`src/rtl/asmi_readback.sv`:
```
// Streams num_blocks 256-byte flash pages from the ASMI core into the Tx FIFO,
// bit-reversing every byte and keeping a 16-bit running checksum.
module asmi_readback #(
  parameter logic [23:0] BASE_ADDR  = 24'h100000,
  parameter logic [10:0] FIFO_LIMIT = 11'd1792,
  parameter logic [15:0] WDOG       = 16'd65535
) (
  input  logic        clock,
  input  logic        reset,
  input  logic        read_req,
  input  logic [13:0] num_blocks,
  output logic        read_ACK,
  input  logic [10:0] IF_Tx_used,
  output logic        wrreq,
  output logic [7:0]  Tx_data,
  output logic [23:0] asmi_addr,
  output logic        asmi_rden,
  output logic        asmi_read,
  input  logic [7:0]  asmi_dataout,
  input  logic        asmi_data_valid,
  input  logic        asmi_busy,
  output logic        page_ready,
  input  logic        page_ready_ACK,
  output logic        read_done,
  output logic        timeout_err,
  output logic [15:0] checksum
);

  typedef enum logic [3:0] {
    S_IDLE, S_START, S_ROOM, S_ISSUE, S_STREAM,
    S_PAGE_END, S_WAIT_ACK, S_DONE, S_ERROR
  } state_t;

  state_t      state_q, state_d;
  logic [13:0] blocks_q, blocks_d;
  logic [13:0] page_q, page_d;
  logic [8:0]  byte_q, byte_d;
  logic [23:0] addr_q, addr_d;
  logic [15:0] csum_q, csum_d;
  logic [15:0] wd_q, wd_d;
  logic        wrreq_q, wrreq_d;
  logic [7:0]  tx_q, tx_d;
  logic        page_ready_q, page_ready_d;

  logic [7:0]  rev;
  logic        accept;
  logic        watching;
  logic        wd_expire;

  always_comb begin
    rev = '0;
    for (int unsigned i = 0; i < 8; i++) begin
      rev[i] = asmi_dataout[7-i];
    end
  end

  assign accept    = (state_q == S_STREAM) && asmi_data_valid && !byte_q[8];
  assign watching  = (state_q == S_ISSUE) || (state_q == S_STREAM) ||
                     ((state_q == S_ROOM) && asmi_busy);
  // Fire on the idle cycle that would bring the counter to WDOG.
  assign wd_expire = watching && !asmi_data_valid && (wd_q == WDOG - 16'd1);

  always_comb begin
    state_d      = state_q;
    blocks_d     = blocks_q;
    page_d       = page_q;
    byte_d       = byte_q;
    addr_d       = addr_q;
    csum_d       = csum_q;
    wrreq_d      = 1'b0;
    tx_d         = tx_q;
    page_ready_d = page_ready_q;

    unique case (state_q)
      S_IDLE: begin
        page_ready_d = 1'b0;
        if (read_req && !asmi_busy) state_d = S_START;
      end
      S_START: begin
        blocks_d = num_blocks;
        page_d   = '0;
        csum_d   = '0;
        addr_d   = BASE_ADDR;
        state_d  = (num_blocks == '0) ? S_DONE : S_ROOM;
      end
      S_ROOM: begin
        if ((IF_Tx_used <= FIFO_LIMIT) && !asmi_busy) state_d = S_ISSUE;
      end
      S_ISSUE: begin
        byte_d  = '0;
        state_d = S_STREAM;
      end
      S_STREAM: begin
        if (accept) begin
          wrreq_d = 1'b1;
          tx_d    = rev;
          csum_d  = csum_q + {8'd0, rev};
          byte_d  = byte_q + 9'd1;
          if (byte_q == 9'd255) state_d = S_PAGE_END;
        end
      end
      S_PAGE_END: begin
        page_d       = page_q + 14'd1;
        addr_d       = addr_q + 24'd256;
        page_ready_d = 1'b1;
        state_d      = S_WAIT_ACK;
      end
      S_WAIT_ACK: begin
        if (page_ready_ACK) begin
          page_ready_d = 1'b0;
          state_d      = (page_q == blocks_q) ? S_DONE : S_ROOM;
        end
      end
      S_DONE, S_ERROR: begin
        if (!read_req) state_d = S_IDLE;
      end
      default: state_d = S_IDLE;
    endcase

    if (wd_expire) state_d = S_ERROR;
  end

  always_comb begin
    if ((state_d != state_q) || asmi_data_valid) wd_d = '0;
    else if (watching)                           wd_d = wd_q + 16'd1;
    else                                         wd_d = wd_q;
  end

  always_ff @(posedge clock or posedge reset) begin
    if (reset) begin
      state_q      <= S_IDLE;
      blocks_q     <= '0;
      page_q       <= '0;
      byte_q       <= '0;
      addr_q       <= BASE_ADDR;
      csum_q       <= '0;
      wd_q         <= '0;
      wrreq_q      <= 1'b0;
      tx_q         <= '0;
      page_ready_q <= 1'b0;
    end else begin
      state_q      <= state_d;
      blocks_q     <= blocks_d;
      page_q       <= page_d;
      byte_q       <= byte_d;
      addr_q       <= addr_d;
      csum_q       <= csum_d;
      wd_q         <= wd_d;
      wrreq_q      <= wrreq_d;
      tx_q         <= tx_d;
      page_ready_q <= page_ready_d;
    end
  end

  assign read_ACK    = (state_q == S_START);
  assign asmi_read   = (state_q == S_ISSUE);
  assign asmi_rden   = (state_q == S_ISSUE) || (state_q == S_STREAM);
  assign read_done   = (state_q == S_DONE);
  assign timeout_err = (state_q == S_ERROR);
  assign wrreq       = wrreq_q;
  assign Tx_data     = tx_q;
  assign asmi_addr   = addr_q;
  assign page_ready  = page_ready_q;
  assign checksum    = csum_q;

endmodule

```
`config.mk`:
```
export PLATFORM = ihp-sg13g2
export DESIGN_NAME = asmi_readback
export DESIGN_NICKNAME = d
export VERILOG_FILES = /design/src/rtl/asmi_readback.sv
export SDC_FILE = /design/constraint.sdc
export NUM_CORES = 1
export LEC_CHECK = 0
export ABC_AREA = 0
export BUFFER_PORTS_ARGS = -buffer_cell sg13g2_buf_2
export CAP_MARGIN = 20
export CORE_MARGIN = 22
export CORE_UTILIZATION = 58
export CTS_BUF_LIST = sg13g2_buf_8
export CTS_CLUSTER_SIZE = 6
export DETAILED_ROUTE_END_ITERATION = 8
export PLACE_DENSITY_LB_ADDON = 0.1
export SLEW_MARGIN = 20
export SYNTH_ARGS = -nofsm -noshare
export SYNTH_HDL_FRONTEND = slang
export SYNTH_SLANG_ARGS = --single-unit
export TNS_END_PERCENT = 30
```
`constraint.sdc`:
```
create_clock -name clock -period 3.2 [get_ports clock]
set_clock_uncertainty 0.1 [all_clocks]
set_input_delay 0.48 -clock clock [delete_from_list [all_inputs] [get_ports clock]]
set_output_delay 0.48 -clock clock [all_outputs]
set_load 0.1 [all_outputs]
```
After elaboration in Yosys (flattened, before gate mapping) --
Cells that the tools add are included. Widths: inputs -> output; s select.
Cells by class: order comparisons 1, multiplexer cells 22, reductions and logical operators 25, add/subtract/negate cells 5, equal/unequal tests 14
Operator list (count):
- $mux 16 | 3
- $pmux 24 s2 | 1
- $pmux 16 s2 | 1
- $pmux 4 s8 | 1
- $mux 4 | 7
- $pmux 14 s2 | 1
- $add 24x9->24 const B | 1
- $pmux 9 s2 | 1
- $add 16x1->16 const B | 1
- $add 16x8->16 | 1
- $eq 16x16->1 const B | 1
- $eq 4x3->1 const B | 4
- $add 14x1->14 const B | 1
- $eq 14x14->1 | 1
- $logic_not 14->1 | 1
- $le 11x11->1 const B | 1
- $add 9x1->9 const B | 1
- $eq 9x8->1 const B | 1
- $mux 9 | 1
- $eq 4x2->1 const B | 2
- $reduce_and 2->1 | 4
- $reduce_bool 2->1 | 4
- $logic_and 1x1->1 | 7
- $mux 3 | 2
- other kinds (11) | 18
Word-level totals: output and inout bits 55, input port bits 39, word-level logic and storage cells 77, register bits 107

Depth between registers and ports, before layout --
Gate-level depths: netlist of the first run.
depth in word-level cells 9, mapped depth 12, depth with buffers taken out 7

Worst setup path before layout of the first run --
No wires, ideal clock.
path type register to output, start point register state_q[1], end point output asmi_rden, path buffers 2, slack 0.619 ns, stages on the path, launching flop included 6, arrival 2.001 ns, data required time 2.620 ns, path through dfrbpq_1 buf_8 buf_2 nand2_1 nor3_1 a21o_1
On the way: word-level cells in the longest chain between the ends 2, elaborated cells on any way between the ends 3, those cells by class eq/ne: 2; reduce/logical: 1
Ends and longest elaborated chain:
- from (decl) | RTL line 34 | state_t state_q, state_d;
- from (signal assigned) | RTL line 142 | state_q <= state_d;
- $eq 4x2->1
- net asmi_read | RTL line 18 | output logic asmi_read,
- $logic_or 1x1->1 | RTL line 157 | assign asmi_rden = (state_q == S_ISSUE) || (state_q == S_STREAM);
- to (decl) | RTL line 17 | output logic asmi_rden,
The timed path passes the listed nets, and every way through them passes these cells.

Worst setup path after layout of the first run --
start point register state_q[2], end point register byte_q[2]
On the way: word-level cells in the longest chain between the ends 5, elaborated cells on any way between the ends 8, those cells by class eq/ne: 3; mux: 1; reduce/logical: 4
Ends and longest elaborated chain:
- $eq 4x3->1 | RTL line 57, 74
- $logic_and 1x1->1 (2 in series) | RTL line 57 | assign accept = (state_q == S_STREAM) && asmi_data_valid && !byte_q[8];
- $ne 2x2->1 (no line)
- $reduce_and 2->1 (no line)
- to (signal assigned) | RTL line 145 | byte_q <= byte_d;
- to (decl) | RTL line 37 | logic [8:0] byte_q, byte_d;
Parallel ways exist; a longest one is shown, timed or not. A chain may end at the register's enable or synchronous reset.

==> summary.md, run 1 <==
| Metric | Value |
|---|---|
| Outcome | complete, but fails checks |
| Violated checks | max-fanout violations |
| Fin. Hold Viols | 0 |
| Htree depth | 4 |
| IO Pins | 94 |
| Gate Count Post-Synth | roughly 590 |
| Power per Cell Area | 366.2 nW/um^2 |
| Worst IR Drop VDD | 5017 uV |
| Combinational share of power | 0.292 |
| Fillers | 826 |
| CTS Buffer Depth | 2 |
| Drt wl/cell | 25.65 um |
| TritonCTS clock tree | done |
| Hold Crit Class | reg2reg |
| Die X | 174.8 um |
| Final worst setup slack | 1060 ps |
| DPL Wire Length | 14.32 mm |
| Critical path class | reg2reg |
| Port Buffers | 85 |
| Int Power | approximately 2800 uW |
| Layout Nets | 738 |
| Cell variety after synth | 34 |
| Core area | approximately 17000 sq um |
| Most frequent cells in the layout | dfrbpq_1 (99), buf_2 (85), nor2_1 (69), o21ai_1 (46), buf_1 (45) |
| Fmax | 467.3 MHz |
| Syn Area/Cell | around 17 sq um |
| Fin Hold WS | roughly 190 ps |
| Postcts setup bufs | 0 |
| CP max FO | 8 |
| Initial Util | 0.5914 |
| Slew headroom | 0.8409 |
| Highest routed layer | Metal4 |
| Yosys Warn Count | 1 |
| Total track usage | 0.08185 |
| Final period utilization | 0.6688 |
| # hold bufs at CTS | 0 |
| Std-Cell Rows | 34 |
| Critical Path RT | about 3200 ps |
| Pre-CTS WS | 1016 ps |
| Multi-input gate area | 4516 sq um |
| Top_reg_cell synth | dfrbpq_1 |
| Fin crit period | 2140 ps |
| Max-slew violation count | 0 |
| Most common cell after layout, fill and taps aside | dfrbpq_1 |
| Area delta synth->final | 11.94% |
| N_diodes | 0 |
| Vias | 4384 |
| Grt ovf | 0 |
| Final Setup Violations | 0 |
| Sum Neg Setup Slack | 0 ps |
| Initial antenna violation count | 0 |
| Clock-pin slew on the worst setup and hold paths | around 30 ps |
| RSZ-0062 raised after global routing | false |
| R2R setup slack | 1060 ps |
| Max cap viols | 0 |
| TAP cells | 0 |
| Synth Register Bits | 99 |
| Vias in the first global route | ~4600 |
| Clk root buf | buf_8 |
| Startpoint types | flip-flop |
| Die Y | 174.8 um |
| Worst skew pair latency | 230 ps |
| DRC | 0 |
| Sw Ratio | 0.3178 |
| Slew @ Worst Pin | 398.8 ps |
| Leakage power | ~0.41 uW |
| Seq pwr share | 0.533 |
| Clock share of power | 0.175 |
| DR WL Metal3 | 7.680 mm |
| Register area | just under 5000 sq um |
| GPL Wtd Cong | 0.5597 |
| Die Area | 30560 sq um |
| Clk sinks | 99 |
| CTS buffer count | 17 |
| Crit. End Element | flip-flop |
| Drt via density | 6.175 |
| Routed WL | 18.21 mm |
| Post_cts resized | 0 |
| Sequential-to-total area share from yosys stat | 0.4888 |
| Wl on Metal2 | about 10 mm |
| First-pass iteration count of the detailed router | 4 |
| Max-fanout violation count | 1 |
| Metal4 wire len | 317 um |
| Syn Std Cell Area | slightly below 10000 sq um |
| First DRT Iteration DRCs | 209 |
| Net Switching | 1293 uW |
| Critical Path AT | about 2100 ps |
| First-pass GRT wire length | 29.07 mm |
| Post-route ant nets | 0 |
| Largest net degree at the start of global routing | 17 |
| Share of layout cells above drive strength 1 | 0.1563 |
==> metal layers <==
layer	global-route usage	up-vias
Metal1	-	2314
Metal4	0	0
Metal2	0.2174	2003
Metal5	0	-
Metal3	0.1215	67
==> logic make-up after synthesis <==
group	synth area share
AO/OA/AOI/OAI	0.08720
XOR/XNOR	0.09508
buffers and inverters	0.05540
flip-flops	0.4888
multiplexers	0.04206
other	0.0007314
AND/OR/NAND/NOR	0.2308
==> metrics by stage <==
stage | instance area, sq um | cells | util | power (uW)
global route | 11110 | 710 | 0.6620 | 4234
global placement | 10640 | 680 | 0.6339 | 3356
detailed placement | 10640 | 680 | 0.6339 | 3374
floorplan | 9974 | 594 | - | 3145
finish | 11110 | 710 | 0.6620 | 4067
CTS | 11110 | 710 | 0.6620 | 4087
==> flip-flops by register name (all words and copies together), names as in the netlist <==
name,count
checksum,16
page_q,14
page_ready,1
state_q,4
asmi_addr,16
blocks_q,14
wrreq,1
Tx_data,8
byte_q,9
wd_q,16
==> power by group through the flow <==
stage | Combinational, uW | Sequential [uW] | Clock [uW]
detailed placement | 1190 | 2180 | 0
global route | 1280 | 2190 | 764
floorplan | 638 | 2510 | 0
CTS | 1200 | 2170 | 723
finish | 1190 | 2170 | 711
global placement | 1180 | 2180 | 0
==> path summary, 6_finish.rpt <==
| check | start | endpoint | cells past startpoint |
|---|---|---|---|
| setup reg to reg | state_q[2] | byte_q[2] | 8 |
| min in group asynchronous | reset | blocks_q[1] | 2 |
| max in group asynchronous | reset | byte_q[3] | 5 |
| hold / removal | byte_q[8] | byte_q[8] | 2 |
| hold reg to reg | byte_q[8] | byte_q[8] | 2 |
| setup / recovery | state_q[2] | byte_q[2] | 8 |
==> worst max-delay path: stages (launching register included) <==
cell	delay, ps
dfrbpq_1	230
nor2b_1	330
nand3_1	380
inv_1	190
buf_1	190
buf_1	180
buf_1	190
nand3_1	110
o21ai_1	110
==> synth_stat cells, types with 8 or more instances <==
library cell / n / area share
nand2_1: 42 / 0.031
xor2_1: 32 / 0.047
xnor2_1: 33 / 0.048
buf_2: 12 / 0.011
a21oi_1: 19 / 0.017
nor4_1: 9 / 0.0099
mux2_1: 23 / 0.042
nand3_1: 29 / 0.027
dfrbpq_1: 99 / 0.49
nor2b_1: 10 / 0.0091
or3_1: 9 / 0.012
and2_1: 10 / 0.0091
a21o_1: 14 / 0.018
buf_1: 24 / 0.018
nor3_1: 13 / 0.012
inv_1: 21 / 0.012
and3_1: 8 / 0.010
nand4_1: 22 / 0.024
o21ai_1: 46 / 0.042
nor2_1: 69 / 0.050
==> cell type report <==
cell class / instances / share of cell area
Sequential cell: 99 / 0.4366
Tie cell: 8 / 0.005227
Multi-Input combinational cell: 422 / 0.4066
Clock buffer: 17 / 0.03610
Inverter: 21 / 0.01029
Timing Repair Buffer: 130 / 0.09882
Clock inverter: 13 / 0.006370
Power figures use the tool's default switching activity.
==> run 2, diff against run 1 <==
--- a/config.mk
+++ b/config.mk
@@ -9,7 +9,7 @@
 export BUFFER_PORTS_ARGS = -buffer_cell sg13g2_buf_2
 export CAP_MARGIN = 20
 export CORE_MARGIN = 22
-export CORE_UTILIZATION = 58
+export CORE_UTILIZATION = 53
 export CTS_BUF_LIST = sg13g2_buf_8
 export CTS_CLUSTER_SIZE = 6
 export DETAILED_ROUTE_END_ITERATION = 8
==> constraint.sdc (replaced) <==
create_clock -name clock -period 1.7 [get_ports clock]
set_clock_uncertainty 0.1 [all_clocks]
set_input_delay 0.255 -clock clock [delete_from_list [all_inputs] [get_ports clock]]
set_output_delay 0.255 -clock clock [all_outputs]
set_load 0.1 [all_outputs]
==> summary.md, run 2 (synthesis results as in run 1) <==
| Metric | Value |
|---|---|
| Fin util | 0.6229 (-0.03904) |
| Worst r2r dst | checksum[7] |
| First-pass GRT wire length | 29.67 mm (+2.1%) |
| Startpoint types | flip-flop |
| First DRT Iteration DRCs | 288 (+38%) |
| Min-Delay Path Depth | 2 (unchanged) |
| Clk sinks | 99 (unchanged) |
| Sum Neg Setup Slack | 0 ps (unchanged) |
| Worst IR Drop VDD | 10020 uV (+100%) |
| Crit. End Element | flip-flop |
| Routed WL | 18.53 mm (+1.7%) |
| Final Cell Area | 11560 sq um (+4.0%) |
| CTS Buffer Depth | 2 (unchanged) |
| TritonCTS clock tree | done |
| # hold bufs at CTS | 0 (unchanged) |
| Post-route ant nets | 0 (unchanged) |
| Placed insts | 715 (+5.1%) |
| Placed Area | 10980 sq um (+3.3%) |
| DRC | 0 (unchanged) |
| Cell chain of the critical path | nor2b_1 -> buf_2 -> nand3_1 -> buf_2 -> inv_1 -> buf_8 -> buf_1 -> nand3_1 -> nor4_2 -> a221oi_1 -> o21ai_1 |
| GPL Wtd Cong | 0.5663 (+1.2%) |
| Violated checks | max-fanout violations |
| Clock-pin slew on the worst setup and hold paths | 30 ps (about the same) |
| R2r startpoint | state_q[2] |
| Layout Nets | 778 (+5.4%) |
| Largest net degree at the start of global routing | 17 (unchanged) |
| Fin. Hold Viols | 0 (unchanged) |
| Hold path startpoint | num_blocks[5] |
| Power per Cell Area | 676.2 nW/um^2 (+85%) |
| Hold Crit Class | in2reg |
| Clk root buf | buf_8 |
| R2R setup slack | 120 ps (-940 ps) |
| Leakage power | 0.4996 uW (+21%) |
| Critical-path top delay cell | dfrbpq_1 |
| Die Y | 180.8 um (+3.4%) |
| Core area | 18550 sq um (+11%) |
| First-pass iteration count of the detailed router | 4 (unchanged) |
| Std-Cell Rows | 36 (+5.9%) |
| RSZ-0062 raised after global routing | true |
| Worst skew pair latency | 230 ps (about the same) |
| Max-fanout violation count | 1 (unchanged) |
| Vias in the first global route | 4698 (+2.4%) |
| Share of layout cells above drive strength 1 | 0.1867 (+0.03033) |
| Finished Layout Cells | 750 (+5.6%) |
| Critical Path AT | 1580 ps (-550 ps) |
| CTS buffer count | 17 (unchanged) |
| Initial antenna violation count | 0 (unchanged) |
| Critical Path RT | 1700 ps (-1490 ps) |
| Htree depth | 4 (unchanged) |
| Fin crit period | 1579 ps (-560.9 ps) |
| Critical path class | reg2reg |
| Max-slew violation count | 0 (unchanged) |
| CP top delay family | buffers and inverters |
| N_diodes | 0 (unchanged) |
| Drt wl/cell | 24.71 um (-3.7%) |
| Max cap viols | 0 (unchanged) |
| Most frequent cells in the layout | dfrbpq_1 (99), buf_2 (97), buf_1 (69), nor2_1 (67), o21ai_1 (46) |
| Port Buffers | 85 (unchanged) |
| TAP cells | 0 (unchanged) |
| Worst path bufs/invs | 5 (+1) |
| Total track usage | 0.07642 (-0.005434) |
| Outcome | complete, but fails checks |
| IO Pins | 94 (unchanged) |
| Final Setup Violations | 0 (unchanged) |
| Drt via density | 5.980 (-3.2%) |
| Vias | 4485 (+2.3%) |
| DPL Wire Length | 14.88 mm (+3.9%) |
| Slew @ Worst Pin | 265.8 ps (-133.1 ps) |
| Die X | 180.8 um (+3.4%) |
| Slew headroom | 0.8940 (+0.05306) |
| CP max FO | 8 (unchanged) |
| Fmax | 633.2 MHz (+36%) |
| Final period utilization | 0.9289 (+0.2601) |
| Endpoint, Worst Hold | blocks_q[5] |
| R2R cell count | 11 (+3) |
| Most common cell after layout, fill and taps aside | dfrbpq_1 |
| Worst path depth | 11 (+3) |
| Initial Util | 0.5349 (-0.05645) |
| Die Area | 32700 sq um (+7.0%) |
| CP max stage delay | 180 ps (-200 ps) |
| Area delta synth->final | 16.46% |
| Grt ovf | 0 (unchanged) |
==> run 2: cell types whose count changed in the layout (fill, tap and decap cells not counted), sizes merged <==
cell	previous run	this run
buf	147	187
==> run 2: how the worst max path moves through the flow <==
stage                     from  slack, ps       endpoint
6_report            state_q[2]        120    checksum[7]
2_1_floorplan     asmi_addr[8]       -130  asmi_addr[22]
4_1_cts             state_q[1]         20    checksum[7]
3_5_place_dp   asmi_dataout[2]        -60   checksum[12]
3_3_place_gp   asmi_dataout[6]         50   checksum[15]
5_1_grt            checksum[4]        -30   checksum[14]
==> run 2: power by group <==
part           switching, uW  internal, uW  total, uW
combinational           1650           787       2440
clock                    570           752       1320
sequential               249          3800       4050
total                   2470          5340       7810
==> run 2: repair_timing <==
| item | CTS | global route |
|---|---|---|
| setup endpoints to repair | 0 | 37 |
| setup buffers | 0 | 5 |
| gates resized for setup | 0 | 13 |
==> run 2: area by class of cell <==
type | instances | area (sq um)
Fill cell | 966 | 6995
Sequential cell | 99 | 4850
Multi-Input combinational cell | 422 | 4581
Timing Repair Buffer | 170 | 1479
Clock buffer | 17 | 401.0
Inverter | 21 | 116.1
Clock inverter | 13 | 70.76
Tie cell | 8 | 58.06
==> run 2: worst register-to-register path: stages (launching register included) <==
cell and delay (ps):
dfrbpq_1 180, nor2b_1 120, buf_2 140, nand3_1 130, buf_2 130, inv_1 60, buf_8 90, buf_1 130
nand3_1 140, nor4_2 120, a221oi_1 70, o21ai_1 50
==> run 2: per-layer routing <==
layer / track usage / vias to the layer above / wire (um)
Metal1: - / 2401 / -
Metal2: 0.1974 / 2015 / 10200
Metal3: 0.1163 / 69 / 7893
Metal4: 0.001782 / 0 / 435
Metal5: 0 / - / 0
==> run 2: through the flow <==
| step | total power (uW) | worst slack (ps) | hold slack (ps) |
|---|---|---|---|
| 2_1_floorplan | 5927 | -129.8 | 168.3 |
| 3_3_place_gp | 6447 | 50.10 | 174.4 |
| 6_report | 7814 | 120.8 | 127.5 |
| 3_5_place_dp | 6497 | -64.97 | 181.9 |
| 5_1_grt | 8145 | -31.80 | 93.30 |
| 4_1_cts | 7828 | 22.67 | 110.7 |
==> run 3, diff against run 2 <==
--- a/config.mk
+++ b/config.mk
@@ -5,11 +5,11 @@
 export SDC_FILE = /design/constraint.sdc
 export NUM_CORES = 1
 export LEC_CHECK = 0
-export ABC_AREA = 0
+export ABC_AREA = 1
 export BUFFER_PORTS_ARGS = -buffer_cell sg13g2_buf_2
 export CAP_MARGIN = 20
 export CORE_MARGIN = 22
-export CORE_UTILIZATION = 53
+export CORE_UTILIZATION = 52
 export CTS_BUF_LIST = sg13g2_buf_8
 export CTS_CLUSTER_SIZE = 6
 export DETAILED_ROUTE_END_ITERATION = 8
@@ -18,4 +18,4 @@
 export SYNTH_ARGS = -nofsm -noshare
 export SYNTH_HDL_FRONTEND = slang
 export SYNTH_SLANG_ARGS = --single-unit
-export TNS_END_PERCENT = 30
+export TNS_END_PERCENT = 20
==> summary.md, run 3 <==
| Metric | Value |
|---|---|
| Outcome | complete, but fails checks |
| Violated checks | max-fanout violations, negative setup slack |
| Synth Register Bits | 99 (unchanged) |
| Gate Count Post-Synth | 610 (+3.9%) |
| Yosys Warn Count | 1 (unchanged) |
| Clk sinks | 99 (unchanged) |
| Die Area | 31570 sq um (-3.4%) |
| Total track usage | 0.07959 (+0.003168) |
| Cell variety after synth | 33 (-2.9%) |
| Std-Cell Rows | 35 (-2.8%) |
| GPL Wtd Cong | 0.5066 (-11%) |
| Post-route ant nets | 0 (unchanged) |
| Final Setup Violations | 1 (+1) |
| Critical Path RT | 1710 ps (about the same) |
| IO Pins | 94 (unchanged) |
| Max cap viols | 0 (unchanged) |
| Most common cell after layout, fill and taps aside | inv_1 |
| Top_reg_cell synth | dfrbpq_1 |
| Drt via density | 5.795 (-3.1%) |
| Critical path class | reg2reg |
| Initial antenna violation count | 0 (unchanged) |
| Initial Util | 0.5264 (-0.008505) |
| Routed WL | 18.98 mm (+2.5%) |
| RSZ-0062 raised after global routing | true |
| Startpoint types | flip-flop |
| Share of layout cells above drive strength 1 | 0.2255 (+0.03882) |
| Vias | 4729 (+5.4%) |
| Leakage power | 0.4527 uW (-9.4%) |
| Crit. End Element | flip-flop |
| N_diodes | 0 (unchanged) |
| Post-synth top area cell | dfrbpq_1 |
| Sequential-to-total area share from yosys stat | 0.5219 (+0.03311) |
| Largest net degree at the start of global routing | 17 (unchanged) |
| Power Total | 8607 uW (+10%) |
| TAP cells | 0 (unchanged) |
| Port Buffers | 85 (unchanged) |
| Area delta synth->final | 22.63% |
| CP max FO | 4 (-4) |
| Fillers | 914 (-5.4%) |
| Critical Path AT | 1710 ps (+130 ps) |
| First-pass GRT wire length | 29.02 mm (-2.2%) |
| Fin crit period | 1703 ps (+123.5 ps) |
| Core area | 17650 sq um (-4.8%) |
| Die Y | 177.7 um (-1.7%) |
| Fin. Hold Viols | 0 (unchanged) |
| Clk root buf | buf_8 |
| # hold bufs at CTS | 0 (unchanged) |
| Final worst setup slack | -2.717 ps (-123.5 ps) |
| GR Util Metal2 | 0.1950 (-0.002433) |
| First-pass iteration count of the detailed router | 4 (unchanged) |
| Count leader, synth | dfrbpq_1 |
| Fmax | 587.3 MHz (-7.3%) |
| Slew @ Worst Pin | 246.1 ps (-19.63 ps) |
| Vias in the first global route | 4643 (-1.2%) |
| Synth top area share | 0.5219 (+0.03311) |
| Clock-pin slew on the worst setup and hold paths | 30 ps (about the same) |
| Worst skew pair latency | 230 ps (about the same) |
| Syn Std Cell Area | 9293 sq um (-6.3%) |
| DRC | 0 (unchanged) |
| Slew headroom | 0.9018 (+0.007828) |
| First DRT Iteration DRCs | 283 (-1.7%) |
| TritonCTS clock tree | done |
| Most frequent cells in the layout | inv_1 (94), dfrbpq_1 (92), buf_2 (91), buf_1 (91), nor2_1 (70) |
| Global-route Metal3 utilization | 0.1301 (+0.01377) |
| DPL Wire Length | 14.71 mm (-1.1%) |
| Top cells by count, synth | dfrbpq_1 (99), inv_1 (85), nor2_1 (76), nand2_1 (71), o21ai_1 (43) |
| Layout Nets | 844 (+8.5%) |
| Grt ovf | 0 (unchanged) |
| Top Usage Layer GRT | Metal2 |
| Final period utilization | 1.002 (+0.07267) |
| Max-fanout violation count | 1 (unchanged) |
| Drt wl/cell | 23.26 um (-5.8%) |
| Power per Cell Area | 755.2 nW/um^2 (+12%) |
| Syn Area/Cell | 15.24 sq um (-9.9%) |
| CTS Buffer Depth | 2 (unchanged) |
| Die X | 177.7 um (-1.7%) |
| Hold Crit Class | in2reg |
| Metal4 GRT Util | 0.0008736 (-0.0009084) |
| CTS buffer count | 17 (unchanged) |
| Max-slew violation count | 0 (unchanged) |
| Worst IR Drop VDD | 15310 uV (+53%) |
| Sum Neg Setup Slack | -2.717 ps (-2.717 ps) |
| Synth top area cells | dfrbpq_1 (52%), nor2_1 (5.9%), nand2_1 (5.5%), inv_1 (5.0%), o21ai_1 (4.2%) |
| Htree depth | 4 (unchanged) |
## run 3: cell types whose count changed after synthesis, moves of 10 or more
cell,before,now
buf_1,24,14
xnor2_1,33,6
nand2_1,42,71
xor2_1,32,7
inv_1,21,85
nand2_2,1,12
mux2_1,23,7
nor3_1,13,34
a21oi_1,19,41
buf_2,12,0
nor2_2,2,12
a21o_1,14,3
## run 3: final cells by class
type                    count  area (sq um)  share of cell area
multi-input cells         401          3839              0.3369
inverters                  89         509.8             0.04474
tie cells                   8         58.06            0.005095
flip-flops and latches     99          4863              0.4267
clock inverters            13         70.76            0.006209
repair buffers            189          1655              0.1452
clock buffers              17         401.0             0.03519
## run 3: final timing paths
check	cells past startpoint	end	startpoint	slack, ps
hold / removal	3	blocks_q[11]	num_blocks[11]	110
setup reg to reg	16	wd_q[8]	state_q[3]	-3
setup / recovery	16	wd_q[8]	state_q[3]	-3
hold reg to reg	2	wd_q[7]	wd_q[7]	200
max in group asynchronous	4	page_q[11]	reset	830
min in group asynchronous	2	asmi_addr[17]	reset	200
## run 3: per-layer routing
layer	wire, um	vias up
Metal2	10050	2135
Metal1	-	2470
Metal5	0	-
Metal3	8383	124
Metal4	552	0
## run 3: timing repair
| action | 4_1_cts | 5_1_grt |
|---|---|---|
| gates resized for setup | 4 | 26 |
| hold endpoints to repair | 0 | 0 |
| pin swaps | 2 | 24 |
| setup endpoints to repair | 3 | 39 |
| setup buffers | 3 | 34 |
## run 3: report_power, final
group          switching [uW]  internal (uW)  total [uW]
Combinational            2080            919        3000
Clock                     594            752        1350
Sequential                288           3970        4260
Total                    2960           5640        8610
## run 3: cells by family after synthesis
| group | count (synthesis) | share of synthesized area |
|---|---|---|
| AO/OA/AOI/OAI | 98 | 0.1021 |
| XOR/XNOR | 13 | 0.02030 |
| buffers and inverters | 109 | 0.07712 |
| flip-flops | 99 | 0.5219 |
| multiplexers | 8 | 0.01581 |
| other | 1 | 0.0007810 |
| AND/OR/NAND/NOR | 282 | 0.2620 |
## run 3: critical path: stages (launching register included)
cell and delay, ps:
dfrbpq_2 200, nor2_2 70, inv_2 50, nor3_2 100
a21o_1 170, buf_8 90, nand2b_2 60, nor2_2 80
nand2b_2 80, nor2_2 100, buf_1 80, buf_1 60
buf_1 60, buf_1 70, buf_1 70, buf_1 80
nor3_1 50
## run 3: stage by stage
stage | hold WS [ps] | area [sq um] | setup WS (ps) | utilization | instances
after floorplan | 161.4 | 9382 | -327.8 | - | 617
after detailed placement | 176.8 | 10500 | -26.39 | 0.5946 | 749
after global placement | 174.4 | 10500 | 4.513 | 0.5946 | 749
after global routing | 99.65 | 11400 | -129.5 | 0.6455 | 816
after CTS | 98.87 | 11030 | 2.699 | 0.6246 | 782
final | 111.6 | 11400 | -2.717 | 0.6455 | 816
